## config.mk

```make
export PLATFORM = ihp-sg13g2
export DESIGN_NAME = load_requester
export DESIGN_NICKNAME = d
export VERILOG_FILES = /design/src/rtl/load_requester.sv
export SDC_FILE = /design/constraint.sdc
export NUM_CORES = 1
export LEC_CHECK = 0
export BUFFER_PORTS_ARGS = -buffer_cell sg13g2_buf_2
export CELL_PAD_IN_SITES_DETAIL_PLACEMENT = 1
export CELL_PAD_IN_SITES_GLOBAL_PLACEMENT = 1
export CORE_ASPECT_RATIO = 1.1
export CORE_MARGIN = 20
export CORE_UTILIZATION = 35
export DETAILED_ROUTE_END_ITERATION = 8
export PLACE_DENSITY_LB_ADDON = 0.1
export SLEW_MARGIN = 20
export SYNTH_ARGS = -nofsm -noshare
export SYNTH_HDL_FRONTEND = slang
export SYNTH_SLANG_ARGS = --single-unit
```

## constraint.sdc

```tcl
create_clock -name clk -period 5.65 [get_ports clk]
set_clock_uncertainty 0.15 [all_clocks]
set_input_delay 0.2825 -clock clk [delete_from_list [all_inputs] [get_ports clk]]
set_output_delay 0.2825 -clock clk [all_outputs]
set_load 0.1 [all_outputs]
```

## src/rtl/load_requester.sv

```systemverilog
// Initiator for mem's load port: issues word loads, tracks them in an in-order
// FIFO and returns the addressed 16-bit word from each returning block with its tag.
module load_requester #(
   parameter int LATENCY = 100,
   parameter int DEPTH   = 128,
   parameter int TAGW    = 5
) (
   input  logic            clk,
   input  logic            rst,
   input  logic            req_valid,
   output logic            req_ready,
   input  logic [15:0]     req_addr,
   input  logic [TAGW-1:0] req_tag,
   output logic            loadEnable,
   output logic [15:0]     loadAddr,
   input  logic            loadReady,
   input  logic [63:0]     loadData,
   output logic            resp_valid,
   output logic [TAGW-1:0] resp_tag,
   output logic [15:0]     resp_data,
   output logic            busy,
   output logic            err_illegal,
   output logic            err_spurious
);

   localparam int AW = $clog2(DEPTH);
   localparam int CW = $clog2(LATENCY + 1);
   localparam int EW = TAGW + 2;

   localparam logic [0:0] S_DRAIN = 1'b0;
   localparam logic [0:0] S_RUN   = 1'b1;

   localparam logic [AW:0]   FULL_CNT   = (AW + 1)'(DEPTH);
   localparam logic [CW-1:0] DRAIN_INIT = CW'(LATENCY);

   logic [0:0]      state_q, state_d;
   logic [CW-1:0]   drain_cnt_q, drain_cnt_d;
   logic [AW-1:0]   wr_ptr_q, wr_ptr_d;
   logic [AW-1:0]   rd_ptr_q, rd_ptr_d;
   logic [AW:0]     count_q, count_d;
   logic            load_en_q, load_en_d;
   logic [15:0]     load_addr_q, load_addr_d;
   logic            resp_valid_q, resp_valid_d;
   logic [TAGW-1:0] resp_tag_q, resp_tag_d;
   logic [15:0]     resp_data_q, resp_data_d;
   logic            err_ill_q, err_ill_d;
   logic            err_spur_q, err_spur_d;

   // Each entry holds {tag, lane}; the address itself is not needed on return.
   logic [EW-1:0]   fifo_q [DEPTH];
   logic [EW-1:0]   head;
   logic [15:0]     lane_word;

   logic run, full, accept, illegal, push, pop, spurious;

   assign run      = (state_q == S_RUN);
   assign full     = (count_q == FULL_CNT);
   assign req_ready = run && !full;
   assign accept   = req_valid && req_ready;
   assign illegal  = (req_addr == 16'hFFFF);
   assign push     = accept && !illegal;
   assign pop      = loadReady && run && (count_q != '0);
   assign spurious = loadReady && run && (count_q == '0);
   assign head     = fifo_q[rd_ptr_q];

   always_comb begin
      lane_word = loadData[15:0];
      case (head[1:0])
         2'd0:    lane_word = loadData[63:48];
         2'd1:    lane_word = loadData[47:32];
         2'd2:    lane_word = loadData[31:16];
         default: lane_word = loadData[15:0];
      endcase
   end

   always_comb begin
      state_d      = state_q;
      drain_cnt_d  = drain_cnt_q;
      wr_ptr_d     = wr_ptr_q;
      rd_ptr_d     = rd_ptr_q;
      count_d      = count_q;
      load_en_d    = 1'b0;
      load_addr_d  = load_addr_q;
      resp_valid_d = 1'b0;
      resp_tag_d   = resp_tag_q;
      resp_data_d  = resp_data_q;
      err_ill_d    = err_ill_q;
      err_spur_d   = err_spur_q;

      // RUN is entered on the same edge the counter reaches zero.
      if (state_q == S_DRAIN) begin
         if (drain_cnt_q != '0) drain_cnt_d = drain_cnt_q - CW'(1);
         if (drain_cnt_q <= CW'(1)) state_d = S_RUN;
      end

      if (accept) begin
         if (illegal) begin
            err_ill_d = 1'b1;
         end else begin
            load_en_d   = 1'b1;
            load_addr_d = req_addr;
            wr_ptr_d    = wr_ptr_q + AW'(1);
         end
      end

      if (pop) begin
         rd_ptr_d     = rd_ptr_q + AW'(1);
         resp_valid_d = 1'b1;
         resp_tag_d   = head[EW-1:2];
         resp_data_d  = lane_word;
      end

      if (spurious) err_spur_d = 1'b1;

      case ({push, pop})
         2'b10:   count_d = count_q + (AW + 1)'(1);
         2'b01:   count_d = count_q - (AW + 1)'(1);
         default: count_d = count_q;
      endcase
   end

   always_ff @(posedge clk or posedge rst) begin
      if (rst) begin
         state_q      <= S_DRAIN;
         drain_cnt_q  <= DRAIN_INIT;
         wr_ptr_q     <= '0;
         rd_ptr_q     <= '0;
         count_q      <= '0;
         load_en_q    <= 1'b0;
         load_addr_q  <= '0;
         resp_valid_q <= 1'b0;
         resp_tag_q   <= '0;
         resp_data_q  <= '0;
         err_ill_q    <= 1'b0;
         err_spur_q   <= 1'b0;
      end else begin
         state_q      <= state_d;
         drain_cnt_q  <= drain_cnt_d;
         wr_ptr_q     <= wr_ptr_d;
         rd_ptr_q     <= rd_ptr_d;
         count_q      <= count_d;
         load_en_q    <= load_en_d;
         load_addr_q  <= load_addr_d;
         resp_valid_q <= resp_valid_d;
         resp_tag_q   <= resp_tag_d;
         resp_data_q  <= resp_data_d;
         err_ill_q    <= err_ill_d;
         err_spur_q   <= err_spur_d;
      end
   end

   always_ff @(posedge clk) begin
      if (push) fifo_q[wr_ptr_q] <= {req_tag, req_addr[1:0]};
   end

   assign loadEnable   = load_en_q;
   assign loadAddr     = load_addr_q;
   assign resp_valid   = resp_valid_q;
   assign resp_tag     = resp_tag_q;
   assign resp_data    = resp_data_q;
   assign err_illegal  = err_ill_q;
   assign err_spurious = err_spur_q;
   assign busy         = !run || (count_q != '0) || resp_valid_q;

endmodule

```

==> results of run 1 <==
==> critical path: cells and delay by family, from the launching register on <==
family	cells	cell delay (ps)
DFF	1	240
buffers and inverters	7	1920
muxes	2	520
AOI/OAI and AO/OA	4	580
and+or+nand+nor	2	320
==> state kept, by name, indices dropped and copies added (netlist names) <==
register,count
fifo_q,896
err_spurious,1
drain_cnt_q,7
resp_valid,1
err_illegal,1
loadAddr,16
resp_data,16
resp_tag,5
run,1
count_q,8
loadEnable,1
wr_ptr_q,7
rd_ptr_q,7
==> through the flow <==
step / util, % / area (um^2) / setup slack (ps)
3_5_place_dp: 37.45 / 90370 / 2184
4_1_cts: 41.16 / 99320 / 1772
6_report: 41.16 / 99320 / 1787
3_3_place_gp: 37.45 / 90370 / 2202
5_1_grt: 41.16 / 99320 / 1482
2_1_floorplan: - / 91570 / 3772
==> final timing paths <==
check | start | to | slack (ps) | depth (start not counted)
min in group asynchronous | rst | resp_data[1] | 360 | 3
min reg2reg | err_spurious | err_spurious | 130 | 1
max | rd_ptr_q[0] | resp_data[3] | 1790 | 15
max in group asynchronous | rst | drain_cnt_q[4] | 3760 | 7
max reg2reg | rd_ptr_q[0] | resp_data[3] | 1790 | 15
min | err_spurious | err_spurious | 130 | 1
==> power groups by stage <==
stage / combinational, W / clock [W] / sequential, W
after floorplan: 0.000120 / 0 / 0.00932
after global placement: 0.000202 / 0 / 0.00932
after detailed placement: 0.000200 / 0 / 0.00932
after CTS: 0.000217 / 0.00690 / 0.00924
after global routing: 0.000256 / 0.00717 / 0.00924
final: 0.000221 / 0.00681 / 0.00925
==> cell type report <==
cell class	count	area, um^2
timing repair buffer	490	4313
inverter	49	312.1
sequential	967	47370
tie	896	6503
multi-input combinational	1757	32790
fill	14866	142000
clock buffer	177	8029
clock inverter	1	5.443
==> cells in the final DEF, fill, tap and decap left out, types with 6 or more instances in the layout <==
master	netlist	final
mux2_1	971	971
dfrbpq_1	967	967
tiehi	1	896
buf_1	138	297
mux4_1	268	268
buf_16	3	177
buf_2	109	137
nor2_1	104	104
nand2_1	71	71
dlygate4sd3_1	0	56
inv_1	45	46
and2_1	46	46
a21oi_1	44	44
o21ai_1	32	32
nand2b_1	31	31
nor2b_1	27	27
nor4_1	24	24
xnor2_1	20	20
a221oi_1	19	19
nand3_1	13	13
nor2_2	13	13
nor3_1	12	12
nand4_1	10	10
a22oi_1	10	10
nor4_2	10	10
xor2_1	6	6
==> layer usage <==
metal	wire length, um	share of wire [%]
Metal3	88190	48
Metal5	111	0.060
Metal2	94360	51
Metal4	1955	1.1
==> cell families after synthesis <==
group / Yosys count / share of synthesized area (%)
buf+inv: 449 / 5.767
simple gates: 384 / 4.076
mux: 1239 / 32.71
compound gates: 108 / 1.307
xor+xnor: 26 / 0.4436
other cells: 1 / 0.008531
flops: 967 / 55.69
==> results by group, run 1 <==
Floorplan
  – Die area: ~280000 um^2
  – Die Span Y: 557.1 um
  – Core box area: between 200000 and 250000 um^2
  – Initial Utilization: 35.25%
  – N_taps: 0
  – Die width: a little over 500 um
  – # rows: approximately 140
  – IO Pins: ~130

Setup path
  – CP most frequent cell: buf_1
  – Critical Path RT: between 5000 and 6000 ps
  – Crit Path Class: register to register
  – CP Launch Type: register
  – CP max stage delay: between 400 and 500 ps
  – CP Max Fanout: 8
  – CP Capture Type: register
  – Ordered list of cells on the worst path: buf_2, buf_1, buf_1, buf_1, mux2_1, mux4_1, a221oi_1, a22oi_1, nand2_1, o21ai_1, buf_1, buf_1, nor4_2, a221oi_1, dlygate4sd3_1
  – CP max stage cell: dlygate4sd3_1
  – Worst Path Arrival: between 4000 and 5000 ps

Synth
  – Post-Synthesis Cells: 3174
  – Post-synth top area cell: dfrbpq_1
  – Yosys Warn Count: 1
  – Sequential area share after synthesis: 55.69%
  – Most numerous cell in the Yosys netlist: mux2_1
  – Area contributors post-synth: dfrbpq_1, mux2_1, mux4_1
  – Ys flop type: dfrbpq_1
  – Post-synth cell types: 39
  – Share of the synthesized area in the top cell type: 55.69%
  – Commonest cells post-synth: mux2_1, dfrbpq_1, mux4_1
  – Post-Synthesis Cell Area: 85070 um^2
  – Mean Syn Cell Area: 26.80 um^2
  – #FFs+latches synth: between 900 and 1000

STA
  – TNS Setup: 0 ps
  – Minimum clock period: between 3000 and 4000 ps
  – Hold WS: between 100 and 150 ps
  – Max-fanout violation count: 1
  – Final hold violation count: 0
  – Endpoints failing setup: 0
  – Slew of the pin with the lowest slew margin: roughly 1200 ps
  – Max Clk Rate: about 260 MHz
  – Final worst path period share: around two thirds
  – Rel. slew slack: ~54%
  – Final Max Tran Viols: 0
  – RSZ-0062 raised after global routing: false

Power and ir drop
  – Leak: approximately 9000 nW
  – Overall Power: 0.01627 W
  – Int Pwr: approximately 0.014 W
  – VDD IR max: around 0.0024 V
  – Reg power frac: between 50% and 60%
  – Switching pwr: 0.002407 W
  – Clock share of power: 41.8%
  – Pwr dens: roughly 160 nW/um^2
  – Net Sw Frac: between 10% and 20%
  – Combinational Power Share: 1.4%

Global route
  – Initial antenna violation count: 1
  – Metal2 Use GR: between 10% and 20%
  – First-pass GRT wire length: about 260000 um
  – Remaining global-route overflow: 0
  – Metal3 Use GR: between 10% and 20%
  – Most Used Layer, Global Route: Metal2
  – GR Util Metal4: less than 1%
  – Largest net degree at the start of global routing: 17
  – Vias in the first global route: between 30000 and 40000
  – GRT Total Usage: 8.332%

Clock tree
  – Root buffer cell: buf_16
  – Post-CTS Setup Bufs: 0
  – CTS Sinks: approximately 970
  – Resize count post-CTS: 0
  – TritonCTS clock tree: built
  – Clock-pin slew on the worst setup and hold paths: roughly 30 ps
  – Clock Latency Late Sink: approximately 430 ps
  – Htree depth: 5
  – TritonCTS buffer count: 170
  – Clk buf depth: 4
  – # hold bufs at CTS: 56

Drt
  – DRT Wirelength: roughly 180000 um
  – Routed len/inst: between 40 and 50 um
  – Post-route DRC: 0
  – DRT iter0 DRCs: ~1000
  – Pre-Repair DR Iteration Count: 5
  – Via Count: 26664
  – Via density: 6.148
  – DRT antenna net count: 0

Placed design
  – Port-buffer cells: 131
  – Final Wtd Congestion: 0.4555
  – Hpwl dp: 135500 um
  – Post-placement cell count: 4103

Final layout
  – N_diodes: 0
  – Finished Layout Cells: between 4000 and 5000
  – Final nets: approximately 4400
  – Area Overhead vs Synth: 16.75%
  – Share of layout cells above drive strength 1: around 8.0%

Run status
  – Failing checks: max-fanout violations
  – Status: finished with violations

Job
  – Max_cap viols: 0

Worst hold path
  – Hold Crit Class: register to register
No activity file was read; power rests on OpenSTA's default activity.
==> run 2: changes to the inputs <==
clock period = 3.21 ns   (was 5.65 ns; I/O delays follow)
==> run 2 against run 1 <==
Net effect: the run still ends with max-fanout violations unresolved; highest routed layer is now Metal4; die area stayed put; combinational power rose by 86%; register-to-register slack worse by 1500 ps; sequential power grew 76%; final cell count increased by 3.6%; worst hold slack worse by 52 ps; non-clock buffer count rose by 156; final area grew 1.5%.
==> results by group, run 2 (synthesis results as in run 1) <==
Drt
  – DRT antenna net count: 0 (unchanged)
  – Routed len/inst: 41.30 um (-3.0%)
  – Via density: 6.055 (-1.5%)
  – WL Metal2: 96100 um (+1.8%)
  – Metal4 wire len: 1038 um (-47%)
  – DRT iter0 DRCs: 985 (-2.2%)
  – Metal3 Routed Length: 88440 um (+0.27%)
  – Post-route DRC: 0 (unchanged)
  – DRT Wirelength: 185600 um (+0.52%)
  – Via Count: 27204 (+2.0%)
  – Pre-Repair DR Iteration Count: 4 (-1)

Floorplan
  – Initial Utilization: 35.25% (unchanged)
  – Core box area: 241300 um^2 (unchanged)
  – # rows: 136 (unchanged)
  – N_taps: 0 (unchanged)
  – Die Span Y: 557.1 um (unchanged)
  – Die area: 284100 um^2 (unchanged)
  – IO Pins: 132 (unchanged)
  – Die width: 510.1 um (unchanged)

Run status
  – Failing checks: max-fanout violations
  – Status: finished with violations

Final layout
  – Max FFs per register: 896 (unchanged)
  – Final nets: 4576 (+3.5%)
  – N_diodes: 0 (unchanged)
  – Share of layout cells above drive strength 1: 9.214% (+1.2 points)
  – Fillers: 14870 (+0.027%)
  – Area Overhead vs Synth: 18.53%
  – Commonest cells after routing, fill and taps aside: mux2_1, dfrbpq_1, tiehi, buf_1, mux4_1
  – Biggest register: fifo_q
  – Most common cell after layout, fill and taps aside: mux2_1

Setup path
  – WP buf/inv: 5 (-2)
  – CP Capture Type: register
  – Crit Path Class: register to register
  – Ordered list of cells on the worst path: buf_8, buf_1, mux4_1, mux4_1, a22oi_1, nand3_1, buf_4, buf_1, mux2_1, nor4_1, a221oi_1, dlygate4sd3_1
  – CP max stage delay: 400 ps (about the same)
  – Worst Path Arrival: 3110 ps (-900 ps)
  – Worst R2R Start: rd_ptr_q[0]
  – CP Launch Type: register
  – Worst Setup SP: rd_ptr_q[0]
  – CP Max Fanout: 8 (unchanged)
  – CP max stage cell: dlygate4sd3_1
  – Cell family with most CP delay: buffers and inverters
  – Critical Path RT: 3360 ps (-2440 ps)

STA
  – Endpoints failing setup: 0 (unchanged)
  – Slew of the pin with the lowest slew margin: 866.7 ps (-290.2 ps)
  – RSZ-0062 raised after global routing: false
  – Final Max Tran Viols: 0 (unchanged)
  – Final worst path period share: 92.20% (+24 points)
  – Minimum clock period: 2960 ps (-903.0 ps)
  – Max-fanout violation count: 1 (unchanged)
  – Final hold violation count: 0 (unchanged)
  – TNS Setup: 0 ps (unchanged)
  – Rel. slew slack: 65.44% (+12 points)
  – Max Clk Rate: 337.9 MHz (+31%)

Global route
  – GR Util Metal4: 0.03616% (-0.087 points)
  – Metal3 Use GR: 14.52% (+0.026 points)
  – Initial antenna violation count: 0 (-1)
  – Most Used Layer, Global Route: Metal2
  – Remaining global-route overflow: 0 (unchanged)
  – First-pass GRT wire length: 264800 um (+0.55%)
  – Vias in the first global route: 30777 (+1.7%)
  – Largest net degree at the start of global routing: 17 (unchanged)
  – Metal2 Use GR: 19.29% (+0.24 points)
  – GRT Total Usage: 8.370% (+0.037 points)

Worst hold path
  – Hold Startpoint: req_tag[1]
  – Hold Crit Class: input pin to register

Clock tree
  – Root buffer cell: buf_16
  – TritonCTS buffer count: 170 (unchanged)
  – Clock-pin slew on the worst setup and hold paths: 30 ps (about the same)
  – Clock Latency Late Sink: 430 ps (about the same)
  – Htree depth: 5 (unchanged)
  – TritonCTS clock tree: built
  – CTS Sinks: 967 (unchanged)
  – Clk buf depth: 4 (unchanged)

Power and ir drop
  – Pwr dens: 284.5 nW/um^2 (+74%)
  – Leak: 9149 nW (-1.0%)
  – VDD IR max: 0.003968 V (+63%)
  – Overall Power: 0.02868 W (+76%)

Placed design
  – Final Wtd Congestion: 0.4555 (unchanged)
  – Port-buffer cells: 131 (unchanged)
  – Hpwl dp: 137400 um (+1.4%)

Job
  – Max_cap viols: 0 (unchanged)
run 2: layout make-up:
cell class                 count  area (um^2)  area share, %
multi-input combinational   1757        32790          32.52
tie                          896         6503          6.449
sequential                   967        47370          46.98
inverter                      49        313.9         0.3113
clock inverter                 1        5.443       0.005398
timing repair buffer         646         5821          5.773
clock buffer                 177         8029          7.962
run 2: routing by layer:
| metal | vias to the layer above | part of all wire, % |
|---|---|---|
| Metal1 | 14284 | - |
| Metal2 | 12805 | 52 |
| Metal3 | 115 | 48 |
| Metal4 | 0 | 0.56 |
| Metal5 | - | 0 |
run 2: worst register-to-register path, delay by kind of cell (launching register included):
kind | cells | stage delay [ps]
flops | 1 | 200
simple gates | 2 | 420
mux | 3 | 770
buf+inv | 5 | 1090
compound gates | 2 | 220
run 2: power breakdown:
part,total [W],internal [W],switching (W)
sequential,0.0163,0.0163,0
clock,0.0120,0.00803,0.00396
combinational,0.000410,0.000107,0.000302
total,0.0287,0.0244,0.00427
run 2: worst paths after layout:
| path | endpoint | slack (ps) | depth (start not counted) |
|---|---|---|---|
| worst max-delay path | resp_data[13] | 250 | 12 |
| worst min-delay path | fifo_q[92][3] | 80 | 3 |
| worst max register to register | resp_data[13] | 250 | 12 |
| worst min register to register | err_spurious | 130 | 1 |
| max in group asynchronous | loadAddr[4] | 1810 | 6 |
| min in group asynchronous | resp_data[4] | 420 | 3 |
run 2: timing repair:
item / in CTS / in global routing
setup buffers: 0 / 1
hold buffers: 73 / 0
setup endpoints to repair: 0 / 6
gates resized for setup: 0 / 7
endpoints found under the hold margin: 96 / 0
run 2: per-stage QoR:
stage / hold slack, ps / std cells / util, % / instance area, um^2 / setup slack, ps
after detailed placement: 125.4 / 4241 / 37.94 / 91570 / 278.1
after floorplan: 109.9 / 4069 / - / 91570 / 1381
after CTS: 8.383 / 4492 / 41.77 / 100800 / 23.26
after global placement: 124.2 / 4241 / 37.94 / 91570 / 314.7
after global routing: 20.03 / 4493 / 41.78 / 100800 / 9.683
final: 78.46 / 4493 / 41.78 / 100800 / 250.4
==> run 3: changes to the inputs <==
clock period = 2.8 ns   (was 3.21 ns; I/O delays follow)
==> run 3 against run 2 <==
Net effect: the flow still finishes with violations (max-fanout violations); non-clock buffer count grew 43; sequential share of layout area shrank 0.28 points; sequential power grew 15%; first-iteration DRC count shrank 7.5%; via count grew 0.50%; maximum frequency grew 16%; die area is the same; global-route usage is essentially flat; setup slack lost 13 ps; total power grew 15%; utilization grew 0.25 points; critical endpoint is now resp_tag[4]; highest routed layer unchanged.
==> results by group, run 3 (synthesis results as in run 1) <==
Floorplan
  – Core box area: 241300 um^2 (unchanged)
  – Die area: 284100 um^2 (unchanged)
  – Initial Utilization: 35.25% (unchanged)
  – Die Span Y: 557.1 um (unchanged)
  – N_taps: 0 (unchanged)
  – IO Pins: 132 (unchanged)
  – # rows: 136 (unchanged)
  – Die width: 510.1 um (unchanged)

STA
  – Minimum clock period: 2562 ps (-397.5 ps)
  – Max Clk Rate: 390.3 MHz (+16%)
  – Final worst path period share: 91.51% (-0.70 points)
  – RSZ-0062 raised after global routing: false
  – Max-fanout violation count: 1 (unchanged)
  – Endpoints failing setup: 0 (unchanged)
  – Slew of the pin with the lowest slew margin: 636.1 ps (-230.6 ps)
  – TNS Setup: 0 ps (unchanged)
  – Final hold violation count: 0 (unchanged)
  – Final Max Tran Viols: 0 (unchanged)
  – Rel. slew slack: 74.63% (+9.2 points)

Drt
  – Metal3 Routed Length: 89230 um (+0.90%)
  – Pre-Repair DR Iteration Count: 6 (+2)
  – Post-route DRC: 0 (unchanged)
  – Via density: 6.027 (-0.46%)
  – Uppermost layer routed: Metal4
  – DRT antenna net count: 0 (unchanged)
  – Via Count: 27339 (+0.50%)
  – Metal4 wire len: 734 um (-29%)
  – DRT Wirelength: 187100 um (+0.84%)
  – DRT iter0 DRCs: 911 (-7.5%)
  – WL Metal2: 97170 um (+1.1%)
  – Routed len/inst: 41.25 um (-0.12%)

Global route
  – Remaining global-route overflow: 0 (unchanged)
  – GRT Total Usage: 8.402% (+0.032 points)
  – First-pass GRT wire length: 266000 um (+0.47%)
  – Initial antenna violation count: 0 (unchanged)
  – Largest net degree at the start of global routing: 17 (unchanged)
  – Vias in the first global route: 31078 (+0.98%)

Clock tree
  – Root buffer cell: buf_16
  – Htree depth: 5 (unchanged)
  – TritonCTS buffer count: 170 (unchanged)
  – Clock Latency Late Sink: 420 ps (about the same)
  – Resize count post-CTS: 0 (unchanged)
  – Clk buf depth: 4 (unchanged)
  – CTS Sinks: 967 (unchanged)
  – TritonCTS clock tree: built
  – Clock-pin slew on the worst setup and hold paths: 30 ps (about the same)

Final layout
  – Final Instance Area: 101400 um^2 (+0.59%)
  – Area occupied by multi-input gates: 32790 um^2 (unchanged)
  – Biggest register: fifo_q
  – Max FFs per register: 896 (unchanged)
  – N_diodes: 0 (unchanged)
  – Sequential cell area: 47370 um^2 (about the same)
  – Final nets: 4619 (+0.94%)
  – Area Overhead vs Synth: 19.22%
  – Most common cell after layout, fill and taps aside: mux2_1
  – Commonest cells after routing, fill and taps aside: mux2_1, dfrbpq_1, tiehi, buf_1, mux4_1
  – Util after Layout: 42.03% (+0.25 points)
  – Fillers: 14881 (+0.074%)
  – Finished Layout Cells: 4536 (+0.96%)
  – Share of layout cells above drive strength 1: 9.524% (+0.31 points)

Setup path
  – FF-to-FF path depth: 9 (-3)
  – FF-to-FF setup slack: 240 ps (about the same)
  – CP Capture Type: register
  – Worst R2R Start: rd_ptr_q[1]
  – Critical Path RT: 2950 ps (-410 ps)
  – Crit Path Class: register to register
  – CP Launch Type: register
  – Worst Path Arrival: 2710 ps (-400 ps)
  – Reg2reg end: resp_tag[4]
  – CP Max Fanout: 8 (unchanged)

Worst hold path
  – Hold Crit Class: input pin to register
  – Hold Startpoint: req_tag[1]
  – Hold depth: 3 (unchanged)
  – Hold endpoint: fifo_q[23][3]

Placed design
  – Final Wtd Congestion: 0.4555 (unchanged)
  – Port-buffer cells: 131 (unchanged)
  – Hpwl dp: 138500 um (+0.80%)
  – DP Area: 91940 um^2 (+0.40%)
  – Post-placement cell count: 4269 (+0.66%)

Job
  – Max_cap viols: 0 (unchanged)

Power and ir drop
  – VDD IR max: 0.005734 V (+45%)
  – Pwr dens: 324.6 nW/um^2 (+14%)
  – Leak: 9105 nW (-0.48%)
  – Overall Power: 0.03292 W (+15%)

Run status
  – Failing checks: max-fanout violations
  – Status: finished with violations
run 3: cell types whose count changed in the layout (fill, tap and decap cells not counted), sizes merged:
cell	change
buf	+28
dlygate4sd3	+15
run 3: layout make-up:
cell class | instances | area share, %
multi-input combinational | 1757 | 32.33
sequential | 967 | 46.71
clock buffer | 177 | 7.916
clock inverter | 1 | 0.005367
inverter | 49 | 0.3077
timing repair buffer | 689 | 6.327
tie | 896 | 6.411
run 3: worst max-delay path, stage by stage (launching register included):
cell	delay, ps
dfrbpq_1	420
buf_1	350
buf_2	220
buf_1	250
mux4_1	230
mux4_1	290
mux4_1	270
nor2b_1	100
a21oi_1	70
o21ai_1	60
run 3: worst max path at each step:
| stage | depth (start not counted) | to | slack (ps) | startpoint |
|---|---|---|---|---|
| 4_1_cts | 11 | resp_data[14] | 140 | rd_ptr_q[1] |
| 3_5_place_dp | 11 | resp_data[5] | 130 | rd_ptr_q[1] |
| 6_report | 9 | resp_tag[4] | 240 | rd_ptr_q[1] |
| 3_3_place_gp | 11 | resp_data[4] | 150 | rd_ptr_q[1] |
| 5_1_grt | 10 | resp_data[12] | 20 | rd_ptr_q[1] |
| 2_1_floorplan | 11 | resp_tag[2] | 970 | rd_ptr_q[0] |
run 3: through the flow:
step	setup WS [ps]	hold slack (ps)
6_report	237.9	67.72
5_1_grt	23.94	20.50
4_1_cts	138.4	9.275
3_5_place_dp	131.0	126.6
3_3_place_gp	150.1	122.5
2_1_floorplan	970.6	100.1
run 3: per-layer routing:
metal,GRT usage (%),vias up
Metal5,0,-
Metal4,0.01157,0
Metal3,14.62,92
Metal2,19.34,12870
Metal1,-,14377
run 3: timing repair:
| action | in CTS | in global routing |
|---|---|---|
| endpoints found under the setup margin | 0 | 6 |
| endpoints found under the hold margin | 103 | 0 |
| setup buffers | 0 | 1 |
| hold buffers | 88 | 0 |
run 3: power by group:
group          internal [W]  switching, W
registers            0.0187             0
clock network       0.00920       0.00456
logic              0.000140      0.000350
